### src/rtl/spi_tx_feeder.sv
// spi_tx_feeder: upstream feeder for the SPI top.
// Takes parallel words over a valid/ready port, buffers them in a small FIFO and shifts them
// out MSB-first onto cs_in (active-low chip select) and data_in. Each serial bit is held for
// BIT_PERIOD clocks. Words already queued when a word finishes go out in the same frame.
//
// Ports:
//   clk        - system clock, rising edge
//   reset      - synchronous active-high reset
//   s_valid    - upstream word valid
//   s_data     - upstream word
//   s_ready    - FIFO not full (from registered count)
//   cs_in      - chip select to SPI top, active-low (registered)
//   data_in    - serial data to SPI top (registered)
//   busy       - FSM not idle
//   fifo_count - number of stored words
//   frame_done - one-clock pulse in the cycle cs_in returns high
//
// Optional feature: define SPI_TX_PARITY_EN to append one even-parity bit period after the
// DATA_W data bits of every word.
//
// Output timing: cs_in, data_in and frame_done are registered from the current FSM state, so
// they trail the state by one clock. A word pushed at edge N therefore drops cs_in at edge N+2,
// and every state duration maps one-to-one onto the output waveform.

module spi_tx_feeder #(
  parameter int unsigned DATA_W     = 8,
  parameter int unsigned FIFO_DEPTH = 4,
  parameter int unsigned BIT_PERIOD = 9,
  parameter int unsigned IDLE_GAP   = 2
) (
  input  logic                          clk,
  input  logic                          reset,
  input  logic                          s_valid,
  input  logic [DATA_W-1:0]             s_data,
  output logic                          s_ready,
  output logic                          cs_in,
  output logic                          data_in,
  output logic                          busy,
  output logic [$clog2(FIFO_DEPTH):0]   fifo_count,
  output logic                          frame_done
);

  localparam int unsigned PtrW = (FIFO_DEPTH > 1) ? $clog2(FIFO_DEPTH) : 1;
  localparam int unsigned CntW = $clog2(FIFO_DEPTH) + 1;
`ifdef SPI_TX_PARITY_EN
  localparam int unsigned NBits = DATA_W + 1;
`else
  localparam int unsigned NBits = DATA_W;
`endif
  localparam int unsigned BitW = (NBits > 1) ? $clog2(NBits) : 1;
  localparam int unsigned PerW = $clog2(BIT_PERIOD);
  localparam int unsigned GapW = $clog2(IDLE_GAP + 1);

  typedef enum logic [1:0] {
    StIdle,
    StSetup,
    StShift,
    StGap
  } state_e;

  // ---------------------------------------------------------------------------------------
  // FIFO
  // ---------------------------------------------------------------------------------------
  logic [DATA_W-1:0] mem_q [FIFO_DEPTH];
  logic [PtrW-1:0]   wr_ptr_q, wr_ptr_d;
  logic [PtrW-1:0]   rd_ptr_q, rd_ptr_d;
  logic [CntW-1:0]   count_q, count_d;
  logic              push;
  logic              pop;
  logic [DATA_W-1:0] head;

  // s_ready depends only on the registered count, so a pop in the same cycle never frees a
  // slot while full.
  assign s_ready = (count_q != CntW'(FIFO_DEPTH));
  assign push    = s_valid && s_ready;
  assign head    = mem_q[rd_ptr_q];

  always_comb begin
    wr_ptr_d = wr_ptr_q;
    rd_ptr_d = rd_ptr_q;
    count_d  = count_q;
    if (push) begin
      wr_ptr_d = wr_ptr_q + PtrW'(1);
    end
    if (pop) begin
      rd_ptr_d = rd_ptr_q + PtrW'(1);
    end
    // Push and pop together leave the count unchanged; no push happens while full and no
    // pop while empty, so the count can neither overflow nor underflow.
    unique case ({push, pop})
      2'b10:   count_d = count_q + CntW'(1);
      2'b01:   count_d = count_q - CntW'(1);
      default: count_d = count_q;
    endcase
  end

  always_ff @(posedge clk) begin
    if (reset) begin
      wr_ptr_q <= '0;
      rd_ptr_q <= '0;
      count_q  <= '0;
    end else begin
      wr_ptr_q <= wr_ptr_d;
      rd_ptr_q <= rd_ptr_d;
      count_q  <= count_d;
    end
  end

  // Storage needs no reset: an entry is only read after it has been written.
  always_ff @(posedge clk) begin
    if (push) begin
      mem_q[wr_ptr_q] <= s_data;
    end
  end

  assign fifo_count = count_q;

  // ---------------------------------------------------------------------------------------
  // Serialiser FSM
  // ---------------------------------------------------------------------------------------
  state_e            state_q, state_d;
  logic [DATA_W-1:0] shreg_q, shreg_d;
  logic [PerW-1:0]   period_q, period_d;
  logic [BitW-1:0]   bit_q, bit_d;
  logic [GapW-1:0]   gap_q, gap_d;
  logic              cs_q, cs_d;
  logic              data_q, data_d;
  logic              done_q, done_d;
  logic              period_end;
`ifdef SPI_TX_PARITY_EN
  logic              par_q, par_d;
`endif

  assign period_end = (period_q == PerW'(BIT_PERIOD - 1));

  always_comb begin
    state_d  = state_q;
    shreg_d  = shreg_q;
    period_d = period_q;
    bit_d    = bit_q;
    gap_d    = gap_q;
    pop      = 1'b0;
`ifdef SPI_TX_PARITY_EN
    par_d    = par_q;
`endif

    unique case (state_q)
      StIdle: begin
        if (count_q != '0) begin
          pop      = 1'b1;
          shreg_d  = head;
          period_d = '0;
          bit_d    = '0;
`ifdef SPI_TX_PARITY_EN
          par_d    = ^head;
`endif
          state_d  = StSetup;
        end
      end

      // First bit window of a frame: the MSB is presented with cs_in low so the master gets
      // its setup time; this window counts as the MSB's hold period.
      StSetup: begin
        if (period_end) begin
          period_d = '0;
          bit_d    = BitW'(1);
          shreg_d  = shreg_q << 1;
          state_d  = StShift;
        end else begin
          period_d = period_q + PerW'(1);
        end
      end

      StShift: begin
        if (period_end) begin
          period_d = '0;
          if (bit_q == BitW'(NBits - 1)) begin
            if (count_q != '0) begin
              // Next word continues the frame with no gap; its MSB goes out immediately.
              pop     = 1'b1;
              shreg_d = head;
              bit_d   = '0;
`ifdef SPI_TX_PARITY_EN
              par_d   = ^head;
`endif
            end else begin
              gap_d   = '0;
              state_d = StGap;
            end
          end else begin
            bit_d   = bit_q + BitW'(1);
            shreg_d = shreg_q << 1;
          end
        end else begin
          period_d = period_q + PerW'(1);
        end
      end

      StGap: begin
        if (gap_q == GapW'(IDLE_GAP - 1)) begin
          state_d = StIdle;
        end else begin
          gap_d = gap_q + GapW'(1);
        end
      end

      default: begin
        state_d = StIdle;
      end
    endcase
  end

  // Registered outputs, decoded from the current state.
  always_comb begin
    cs_d   = 1'b1;
    data_d = 1'b0;
    done_d = 1'b0;
    unique case (state_q)
      StSetup, StShift: begin
        cs_d   = 1'b0;
        data_d = shreg_q[DATA_W-1];
`ifdef SPI_TX_PARITY_EN
        if (bit_q == BitW'(DATA_W)) begin
          data_d = par_q;
        end
`endif
      end
      StGap: begin
        done_d = (gap_q == '0);
      end
      default: begin
        cs_d = 1'b1;
      end
    endcase
  end

  always_ff @(posedge clk) begin
    if (reset) begin
      state_q  <= StIdle;
      shreg_q  <= '0;
      period_q <= '0;
      bit_q    <= '0;
      gap_q    <= '0;
      cs_q     <= 1'b1;
      data_q   <= 1'b0;
      done_q   <= 1'b0;
`ifdef SPI_TX_PARITY_EN
      par_q    <= 1'b0;
`endif
    end else begin
      state_q  <= state_d;
      shreg_q  <= shreg_d;
      period_q <= period_d;
      bit_q    <= bit_d;
      gap_q    <= gap_d;
      cs_q     <= cs_d;
      data_q   <= data_d;
      done_q   <= done_d;
`ifdef SPI_TX_PARITY_EN
      par_q    <= par_d;
`endif
    end
  end

  assign cs_in      = cs_q;
  assign data_in    = data_q;
  assign frame_done = done_q;
  assign busy       = (state_q != StIdle);

endmodule

### config.mk
export PLATFORM = asap7
export DESIGN_NAME = spi_tx_feeder
export DESIGN_NICKNAME = d
export VERILOG_FILES = /design/src/rtl/spi_tx_feeder.sv
export SDC_FILE = /design/constraint.sdc
export NUM_CORES = 1
export LEC_CHECK = 0
export BUFFER_PORTS_ARGS = -buffer_cell BUFx2_ASAP7_75t_R
export CORE_MARGIN = 1
export CORE_UTILIZATION = 55
export CORNER = TC
export DETAILED_ROUTE_END_ITERATION = 6
export GPL_ROUTABILITY_DRIVEN = 0
export PLACE_DENSITY = 0.76
export SYNTH_ARGS = -nofsm -noshare
export SYNTH_HDL_FRONTEND = slang
export SYNTH_SLANG_ARGS = --single-unit
### constraint.sdc
# times in ps, capacitances in fF
create_clock -name clk -period 835 [get_ports clk]
set_input_delay 167 -clock clk [delete_from_list [all_inputs] [get_ports clk]]
set_output_delay 167 -clock clk [all_outputs]
set_load 2 [all_outputs]
==> flow_summary.toml, run 1 <==
[run_status]
status = "finished clean"

[worst_setup_path]
worst-path-max-fanout = 19
worstSetupEndpoint = "busy"
r2r_slack_ps = 500
crit_type = "flip-flop to output pin"
startpoint = "state_q[1]"
arrival_ps = 261
cp_cell_sequence = "AND2x2, INVx2, BUFx2"
cp.required_ps = 668
path_buf_inv = 2
ff2ff_path_depth = 5
cp_slowest_cell = "DFFHQNx1"
crit_path_max_incr_delay_ps = 112
cp-end-kind = "output pin"
reg2reg_to = "shreg_q[7]"
critical_path.top_delay_family = "flip-flops"
cp.depth = 3
startpoint_type = "flip-flop"

[clock_network]
cts_resized = 0
htree_num_levels = 3
cts_tree = "done"
clockBufferDepth = 2
root_buffer = "BUFx2"
cts_setup_buffers = 0
clkSlewWorstSetupHoldPaths_ps = 32
clk_latency_ps = 62
clock-sinks = 63
numCtsBuffers = 9
cts_hold_buf = 0

[pwr]
finalPower_mw = 0.338
ir_drop_uv = 1260
p_leak_nw = 39.6
power_density_nw_per_um2 = 6970

[routing]
drtIter0Drc = 95
wire_per_inst_um = 1.66
ant_nets = 0
routed_wl_um = 742
via_per_inst = 6.79
drt-m2-wl_um = 307
vias = 3027
post-route-drc-count = 0
wl_m3_um = 359
firstDrtPassIters = 4
wl_m4_um = 56

[timing]
tightest_slew_ps = 271
maxSlewViolCount = 0
setup-tns-final_ps = 0
min_period_ps = 428
max_freq_ghz = 2.34
finalClockSkew_ps = 5.44
rsz0062_at_grt = "false"
setup-violations-final = 0
relSlewSlack_pct = 15.2
hold_viol = 0
fin_crit_sh_pct = 51.3
hold_slack_ps = 55.4

[synthesis]
synthFlopType = "DFFHQNx1"
synth.avg_cell_area_um2 = 0.125
syn_inst = 369
ys_seq_area_share_pct = 39.8
synth_area_um2 = 46.2
ys_seq_elements = 63
synth_cell_types = 31
synth_fp_nets = 380
ys_warn_count = 1
async_flop_share_pct = 0

[global_route]
first_global_vias = 2828
gr-total-overflow = 0
grt.total_usage_pct = 7.69
grt_pass1_wl_um = 1240
grt_start_max_net_pins = 33

[final_layout]
fin_area_um2 = 48.4
layout_common_cells = "DFFHQNx1 (63), AO21x1 (62), INVx1 (42), NOR2x1 (35), BUFx2 (28)"
final_util_pct = 59.6
diodes = 0
layout_commonest_cell = "DFFHQNx1"
drive_gt1_share_pct = 25.3
area_delta_synth_final_pct = 4.93
final_nets = 386

[floorplan]
start_util_pct = 56.8
io_pins = 19
fp.dieH_um = 11.2
fp.dieW_um = 11.2
die_area_um2 = 125
core-area_um2 = 81.3
rows = 33

[min_path]
hold_class = "flip-flop to flip-flop"

[place]
io_buffers = 18
dp_hpwl_um = 520
place_area_um2 = 47.1

[job]
drv_cap = 0
state kept, by name, summed over array words and instances (netlist names), 2 cells and up, named ones only:
signal      cells
state_q         2
period_q        4
gap_q           2
wr_ptr_q        2
mem_q          32
shreg_q         8
rd_ptr_q        2
fifo_count      3
bit_q           3
Yosys cell counts, types with 2 or more instances:
cell type | number | area share, %
AND2x2 | 15 | 2.8
AND3x1 | 8 | 1.5
AND4x1 | 9 | 2.0
AND5x1 | 2 | 0.51
AO21x1 | 62 | 12
AO22x1 | 2 | 0.57
AO32x1 | 7 | 1.8
AOI21x1 | 6 | 1.5
AOI221x1 | 2 | 0.88
BUFx2 | 8 | 1.3
BUFx3 | 10 | 1.9
BUFx6f | 4 | 1.3
DFFHQNx1 | 63 | 40
INVx1 | 42 | 4.0
INVx2 | 2 | 0.25
NAND2x1 | 24 | 4.5
NAND3x1 | 2 | 0.69
NOR2x1 | 35 | 6.6
OA211x2 | 21 | 5.3
OA21x2 | 10 | 2.2
OAI21x1 | 5 | 1.3
OR2x2 | 6 | 1.1
OR3x1 | 9 | 1.7
OR4x1 | 3 | 0.66
XNOR2x2 | 6 | 2.1
through the flow:
step	setup WS (ps)	cells
floorplan	521	369
global placement	454	430
detailed placement	452	430
CTS	407	446
global route	395	446
finish	407	446
logic make-up (layout without fill, tap and decap cells):
logic type	after synthesis	in the layout	share of synthesized area, %
and+or+nand+nor	117	117	23.3
xor gates and xnor gates	6	6	2.08
DFF	63	63	39.8
AOI/OAI and AO/OA	116	116	25.6
buffers and inverters	67	78	9.22
worst min path at each step:
stage	start	end	slack [ps]	cells past startpoint
finish	shreg_q[7]	data_in	55	1
global route	shreg_q[7]	data_in	57	1
floorplan	shreg_q[7]	data_in	55	1
detailed placement	shreg_q[7]	data_in	56	1
global placement	shreg_q[7]	data_in	56	1
CTS	shreg_q[7]	data_in	56	1
final cells by class:
| type | instances | area [um2] |
|---|---|---|
| fill | 426 | 32.9 |
| tap | 66 | 1.92 |
| clock inverter | 2 | 0.146 |
| timing repair buffer | 18 | 1.31 |
| clock buffer | 14 | 1.20 |
| sequential | 63 | 18.4 |
| inverter | 44 | 1.95 |
| multi-input combinational | 239 | 23.5 |
metal layers:
layer	vias to the layer above	track usage (%)	share of wire, %
M5	0	2.09	2.6
M7	-	0	0
M4	22	2.63	7.5
M1	1270	-	-
M3	129	15.3	48
M6	0	0	0
M2	1606	17.3	41
power breakdown:
group	switching [mW]	internal, mW
combinational	0.0601	0.0672
sequential	0.0248	0.133
clock	0.0315	0.0215
total	0.116	0.221
Note: power is estimated with default switching activity, not from simulation.
==> inputs of run 2 (changes only) <==
- PLACE_DENSITY: 0.76 -> 0.79
- clock period: 835 -> 385 ps (I/O delays scaled with it)
==> run 2 against run 1 <==
Non-clock buffer count is 4 higher; highest routed layer unchanged; routed wire length rose by 0.94%; final area increased by 2.3%; combinational power grew 130%; die area unchanged.
==> flow_summary.toml, run 2 (synthesized netlist as in run 1, its figures left out) <==
[floorplan]
core-area_um2 = 81.3
io_pins = 19
fp.dieW_um = 11.2
rows = 33
fp.dieH_um = 11.2
start_util_pct = 56.8
die_area_um2 = 125

[clock_network]
clkSlewWorstSetupHoldPaths_ps = 38
clockBufferDepth = 2
cts_resized = 0
clock-sinks = 63
numCtsBuffers = 9
cts_hold_buf = 0
cts_setup_buffers = 0
root_buffer = "BUFx2"
cts_tree = "done"
clk_latency_ps = 65
htree_num_levels = 3

[timing]
tightest_slew_ps = 141
setup-violations-final = 0
rsz0062_at_grt = "false"
relSlewSlack_pct = 56.1
fin_ws_ps = 77.5
fin_crit_sh_pct = 79.9
min_period_ps = 308
finalClockSkew_ps = 7.00
hold_viol = 0
maxSlewViolCount = 0
setup-tns-final_ps = 0
max_freq_ghz = 3.25

[pwr]
p_comb_share_pct = 36.6
intPower_mw = 0.525
power_density_nw_per_um2 = 15900
switching_share_pct = 33.5
clock_power_share_pct = 21.5
ir_drop_uv = 3280
net-switching-power_mw = 0.265
finalPower_mw = 0.789
p_leak_nw = 41.6
p_seq_share_pct = 41.9

[routing]
ant_nets = 0
firstDrtPassIters = 3
post-route-drc-count = 0
drtIter0Drc = 86
routed_wl_um = 749
via_per_inst = 6.74
vias = 3032
wire_per_inst_um = 1.66

[worst_setup_path]
arrival_ps = 368
rr_startpoint = "fifo_count[0]"
cp_slowest_cell = "AND3x1"
cp-end-kind = "flip-flop"
crit_path_max_incr_delay_ps = 87
cp.required_ps = 445
startpoint_type = "flip-flop"
crit_type = "flip-flop to flip-flop"
cp_cell_sequence = "NAND2x1, OA21x2, AND3x1, NOR2x1, AO21x1"
worst-path-max-fanout = 16
startpoint = "fifo_count[0]"

[min_path]
hp-start = "s_data[2]"
hold_class = "input port to flip-flop"

[final_layout]
layout_common_cells = "DFFHQNx1 (63), AO21x1 (62), INVx1 (42), NOR2x1 (35), BUFx2 (27)"
diodes = 0
largest_register_ffs = 32
regArea_um2 = 18.4
final_nets = 390
final_util_pct = 60.9
layout_commonest_cell = "DFFHQNx1"
largest-register = "mem_q"
area_delta_synth_final_pct = 7.30
drive_gt1_share_pct = 26.0
biggestRegsByFlops = "mem_q x32, shreg_q x8, period_q x4"
fillers = 427
multi_input_area_um2 = 23.5
layout.cells.non_filler = 450

[run_status]
status = "finished clean"

[global_route]
first_global_vias = 2942
gr-total-overflow = 0
grt_start_max_net_pins = 33
grt_pass1_wl_um = 1270
grt.total_usage_pct = 7.94

[place]
place_ws_ps = 85.3
io_buffers = 18
dp_cells = 434
dp_hpwl_um = 542

[job]
drv_cap = 0
## run 2: changes by cell type in the layout (fill, tap and decap cells not counted)
cell,before,now
BUFx10,0,1
INVx5,0,2
BUFx4f,4,0
BUFx24,0,2
BUFx3,0,4
BUFx2,28,27
## run 2: final cells by class
class                           count  area share, %
Multi-Input combinational cell    239           47.5
Sequential cell                    63           37.1
Inverter                           44           3.94
Tap cell                           66           3.89
Clock buffer                       12           3.50
Timing Repair Buffer               22           3.36
Clock inverter                      4          0.707
## run 2: power groups by stage
stage	combinational [mW]	clock (mW)	sequential, mW
after floorplan	0.288	0	0.329
after global placement	0.284	0	0.340
after detailed placement	0.288	0	0.340
after CTS	0.289	0.170	0.331
after global routing	0.306	0.176	0.334
final	0.289	0.169	0.331
## run 2: final timing paths
check        cells after the start  slack [ps]          end
max                              5          77  mem_q[0][7]
min                              2          33  mem_q[0][2]
max reg2reg                      5          77  mem_q[0][7]
min reg2reg                      1          54      data_in
## run 2: through the flow
stage                     cell area [um2]  hold slack (ps)
after CTS                            49.5             31.2
final                                49.5             32.6
after global placement               47.4             56.1
after floorplan                      46.2             54.7
after global routing                 49.5             27.3
after detailed placement             47.4             56.1
## run 2: worst max-delay path: cells and delay by family (launching register included)
kind / cells / cell delay [ps]
simple gates: 3 / 146
flops: 1 / 81
compound gates: 2 / 74
## run 2: per-layer routing
layer  track usage (%)  routed length [um]  up-vias
M1                   -                   -     1278
M2                18.0                 307     1607
M3                15.6                 361      124
M4                1.98                  55       23
M5                3.03                  24        0
M6                   0                   0        0
M7                   0                   0        -
==> inputs of run 3 (changes only) <==
- PLACE_DENSITY: 0.79 -> 0.76
- clock period: 385 -> 289 ps (I/O delays scaled with it)
==> run 3 against run 2 <==
Utilization grew 1.8 points; flip-flop and latch count is the same; worst hold slack got worse by 16 ps; sequential share of layout area decreased by 1.0 points; register-to-register slack lost 69 ps; non-clock buffer count up 21; count of clock-buffer cells in the layout rose by 3; final cell count is 4.7% higher; clock power increased by 4%; total power increased by 30%; first-iteration DRC count up 3.5%; critical path type unchanged; critical endpoint is now shreg_q[5]; largest power group unchanged.
==> flow_summary.toml, run 3 (synthesized netlist as in run 1, its figures left out) <==
[run_status]
status = "finished clean"

[worst_setup_path]
path_buf_inv = 1
crit_type = "flip-flop to flip-flop"
ff2ff_path_depth = 5
cpMostUsedCell = "OA211x2"
worst-path-max-fanout = 14
crit_path_max_incr_delay_ps = 82
cp-end-kind = "flip-flop"
cp.depth = 5
startpoint_type = "flip-flop"
cp_slowest_cell = "DFFHQNx1"
arrival_ps = 330
cp.required_ps = 338
cp_cell_sequence = "INVx1, OR4x2, OA211x2, NAND2x1, OA211x2"
critical_path.top_delay_family = "compound AO/OA/AOI/OAI gates"

[routing]
routed_wl_um = 766
ant_nets = 0
wire_per_inst_um = 1.63
vias = 3198
via_per_inst = 6.79
drtIter0Drc = 89
firstDrtPassIters = 4
post-route-drc-count = 0

[global_route]
first_global_vias = 2954
grt_start_max_net_pins = 33
grt.total_usage_pct = 7.91
gr-total-overflow = 0
grt_pass1_wl_um = 1280

[clock_network]
clockBufferDepth = 2
root_buffer = "BUFx2"
cts_setup_buffers = 0
clock-sinks = 63
numCtsBuffers = 9
cts_tree = "done"
clk_latency_ps = 62
htree_num_levels = 3
clkSlewWorstSetupHoldPaths_ps = 34

[timing]
setup-violations-final = 0
min_period_ps = 281
finalClockSkew_ps = 6.05
maxSlewViolCount = 0
fin_crit_sh_pct = 97.2
setup-tns-final_ps = 0
relSlewSlack_pct = 79.6
tightest_slew_ps = 65.1
rsz0062_at_grt = "false"
max_freq_ghz = 3.56
hold_viol = 0

[pwr]
ir_drop_uv = 4530
p_leak_nw = 44.5
power_density_nw_per_um2 = 20100

[min_path]
hold_class = "input port to flip-flop"
hold-path-cell-count = 2

[final_layout]
largest_register_ffs = 32
biggestRegsByFlops = "mem_q x32, shreg_q x8, period_q x4"
layout.cells.non_filler = 471
largest-register = "mem_q"
drive_gt1_share_pct = 30.1
area_delta_synth_final_pct = 10.4
layout_common_cells = "AO21x1 (62), DFFHQNx1 (62), INVx1 (42), NOR2x1 (35), BUFx2 (28)"
final_nets = 411
diodes = 0
fin_area_um2 = 51.0

[floorplan]
die_area_um2 = 125
io_pins = 19
fp.dieH_um = 11.2
rows = 33
core-area_um2 = 81.3
start_util_pct = 56.8
fp.dieW_um = 11.2

[job]
drv_cap = 0

[place]
dp_hpwl_um = 553
io_buffers = 18
place_area_um2 = 49.4
dp_cells = 455
==> run 3: routing by layer <==
metal	GRT usage [%]	wire length, um
M6	0	0
M4	2.05	63
M3	15.5	368
M7	0	0
M5	2.26	15
M2	18.7	318
==> run 3: area by class of cell <==
cell class                      count  area [um2]
Clock inverter                      1      0.0729
Fill cell                         451        30.3
Tap cell                           66        1.92
Multi-Input combinational cell    239        23.5
Sequential cell                    63        18.4
Clock buffer                       15        1.49
Inverter                           44        1.95
Timing Repair Buffer               43        3.62
==> run 3: path summary, 6_finish.rpt <==
| kind | start | endpoint | slack (ps) |
|---|---|---|---|
| max | state_q[0] | shreg_q[5] | 8 |
| min | s_data[7] | mem_q[0][7] | 16 |
| max reg2reg | state_q[0] | shreg_q[5] | 8 |
| min reg2reg | shreg_q[7] | data_in | 53 |
==> run 3: stage by stage <==
step / setup WS [ps] / power, mW / hold WS (ps) / utilization (%)
3_5_place_dp: 16.3 / 0.859 / 57.7 / 60.7
4_1_cts: 8.27 / 1.02 / 14.9 / 62.7
6_report: 8.04 / 1.02 / 16.4 / 62.7
3_3_place_gp: 22.2 / 0.853 / 56.7 / 60.7
2_1_floorplan: 12.7 / 0.822 / 54.7 / -
5_1_grt: 1.63 / 1.06 / 11.4 / 62.7
==> run 3: timing repair <==
item                       4_1_cts  5_1_grt
setup endpoints to repair        0        1
hold buffers                     0        0
resized for setup                0        1
hold endpoints to repair         0        0
==> run 3: power breakdown <==
part	total [mW]	internal [mW]	switching, mW	leakage [nW]
registers	0.438	0.383	0.0548	14.3
clock network	0.175	0.0833	0.0919	1.78
logic	0.411	0.214	0.197	28.4
total	1.02	0.680	0.344	44.5
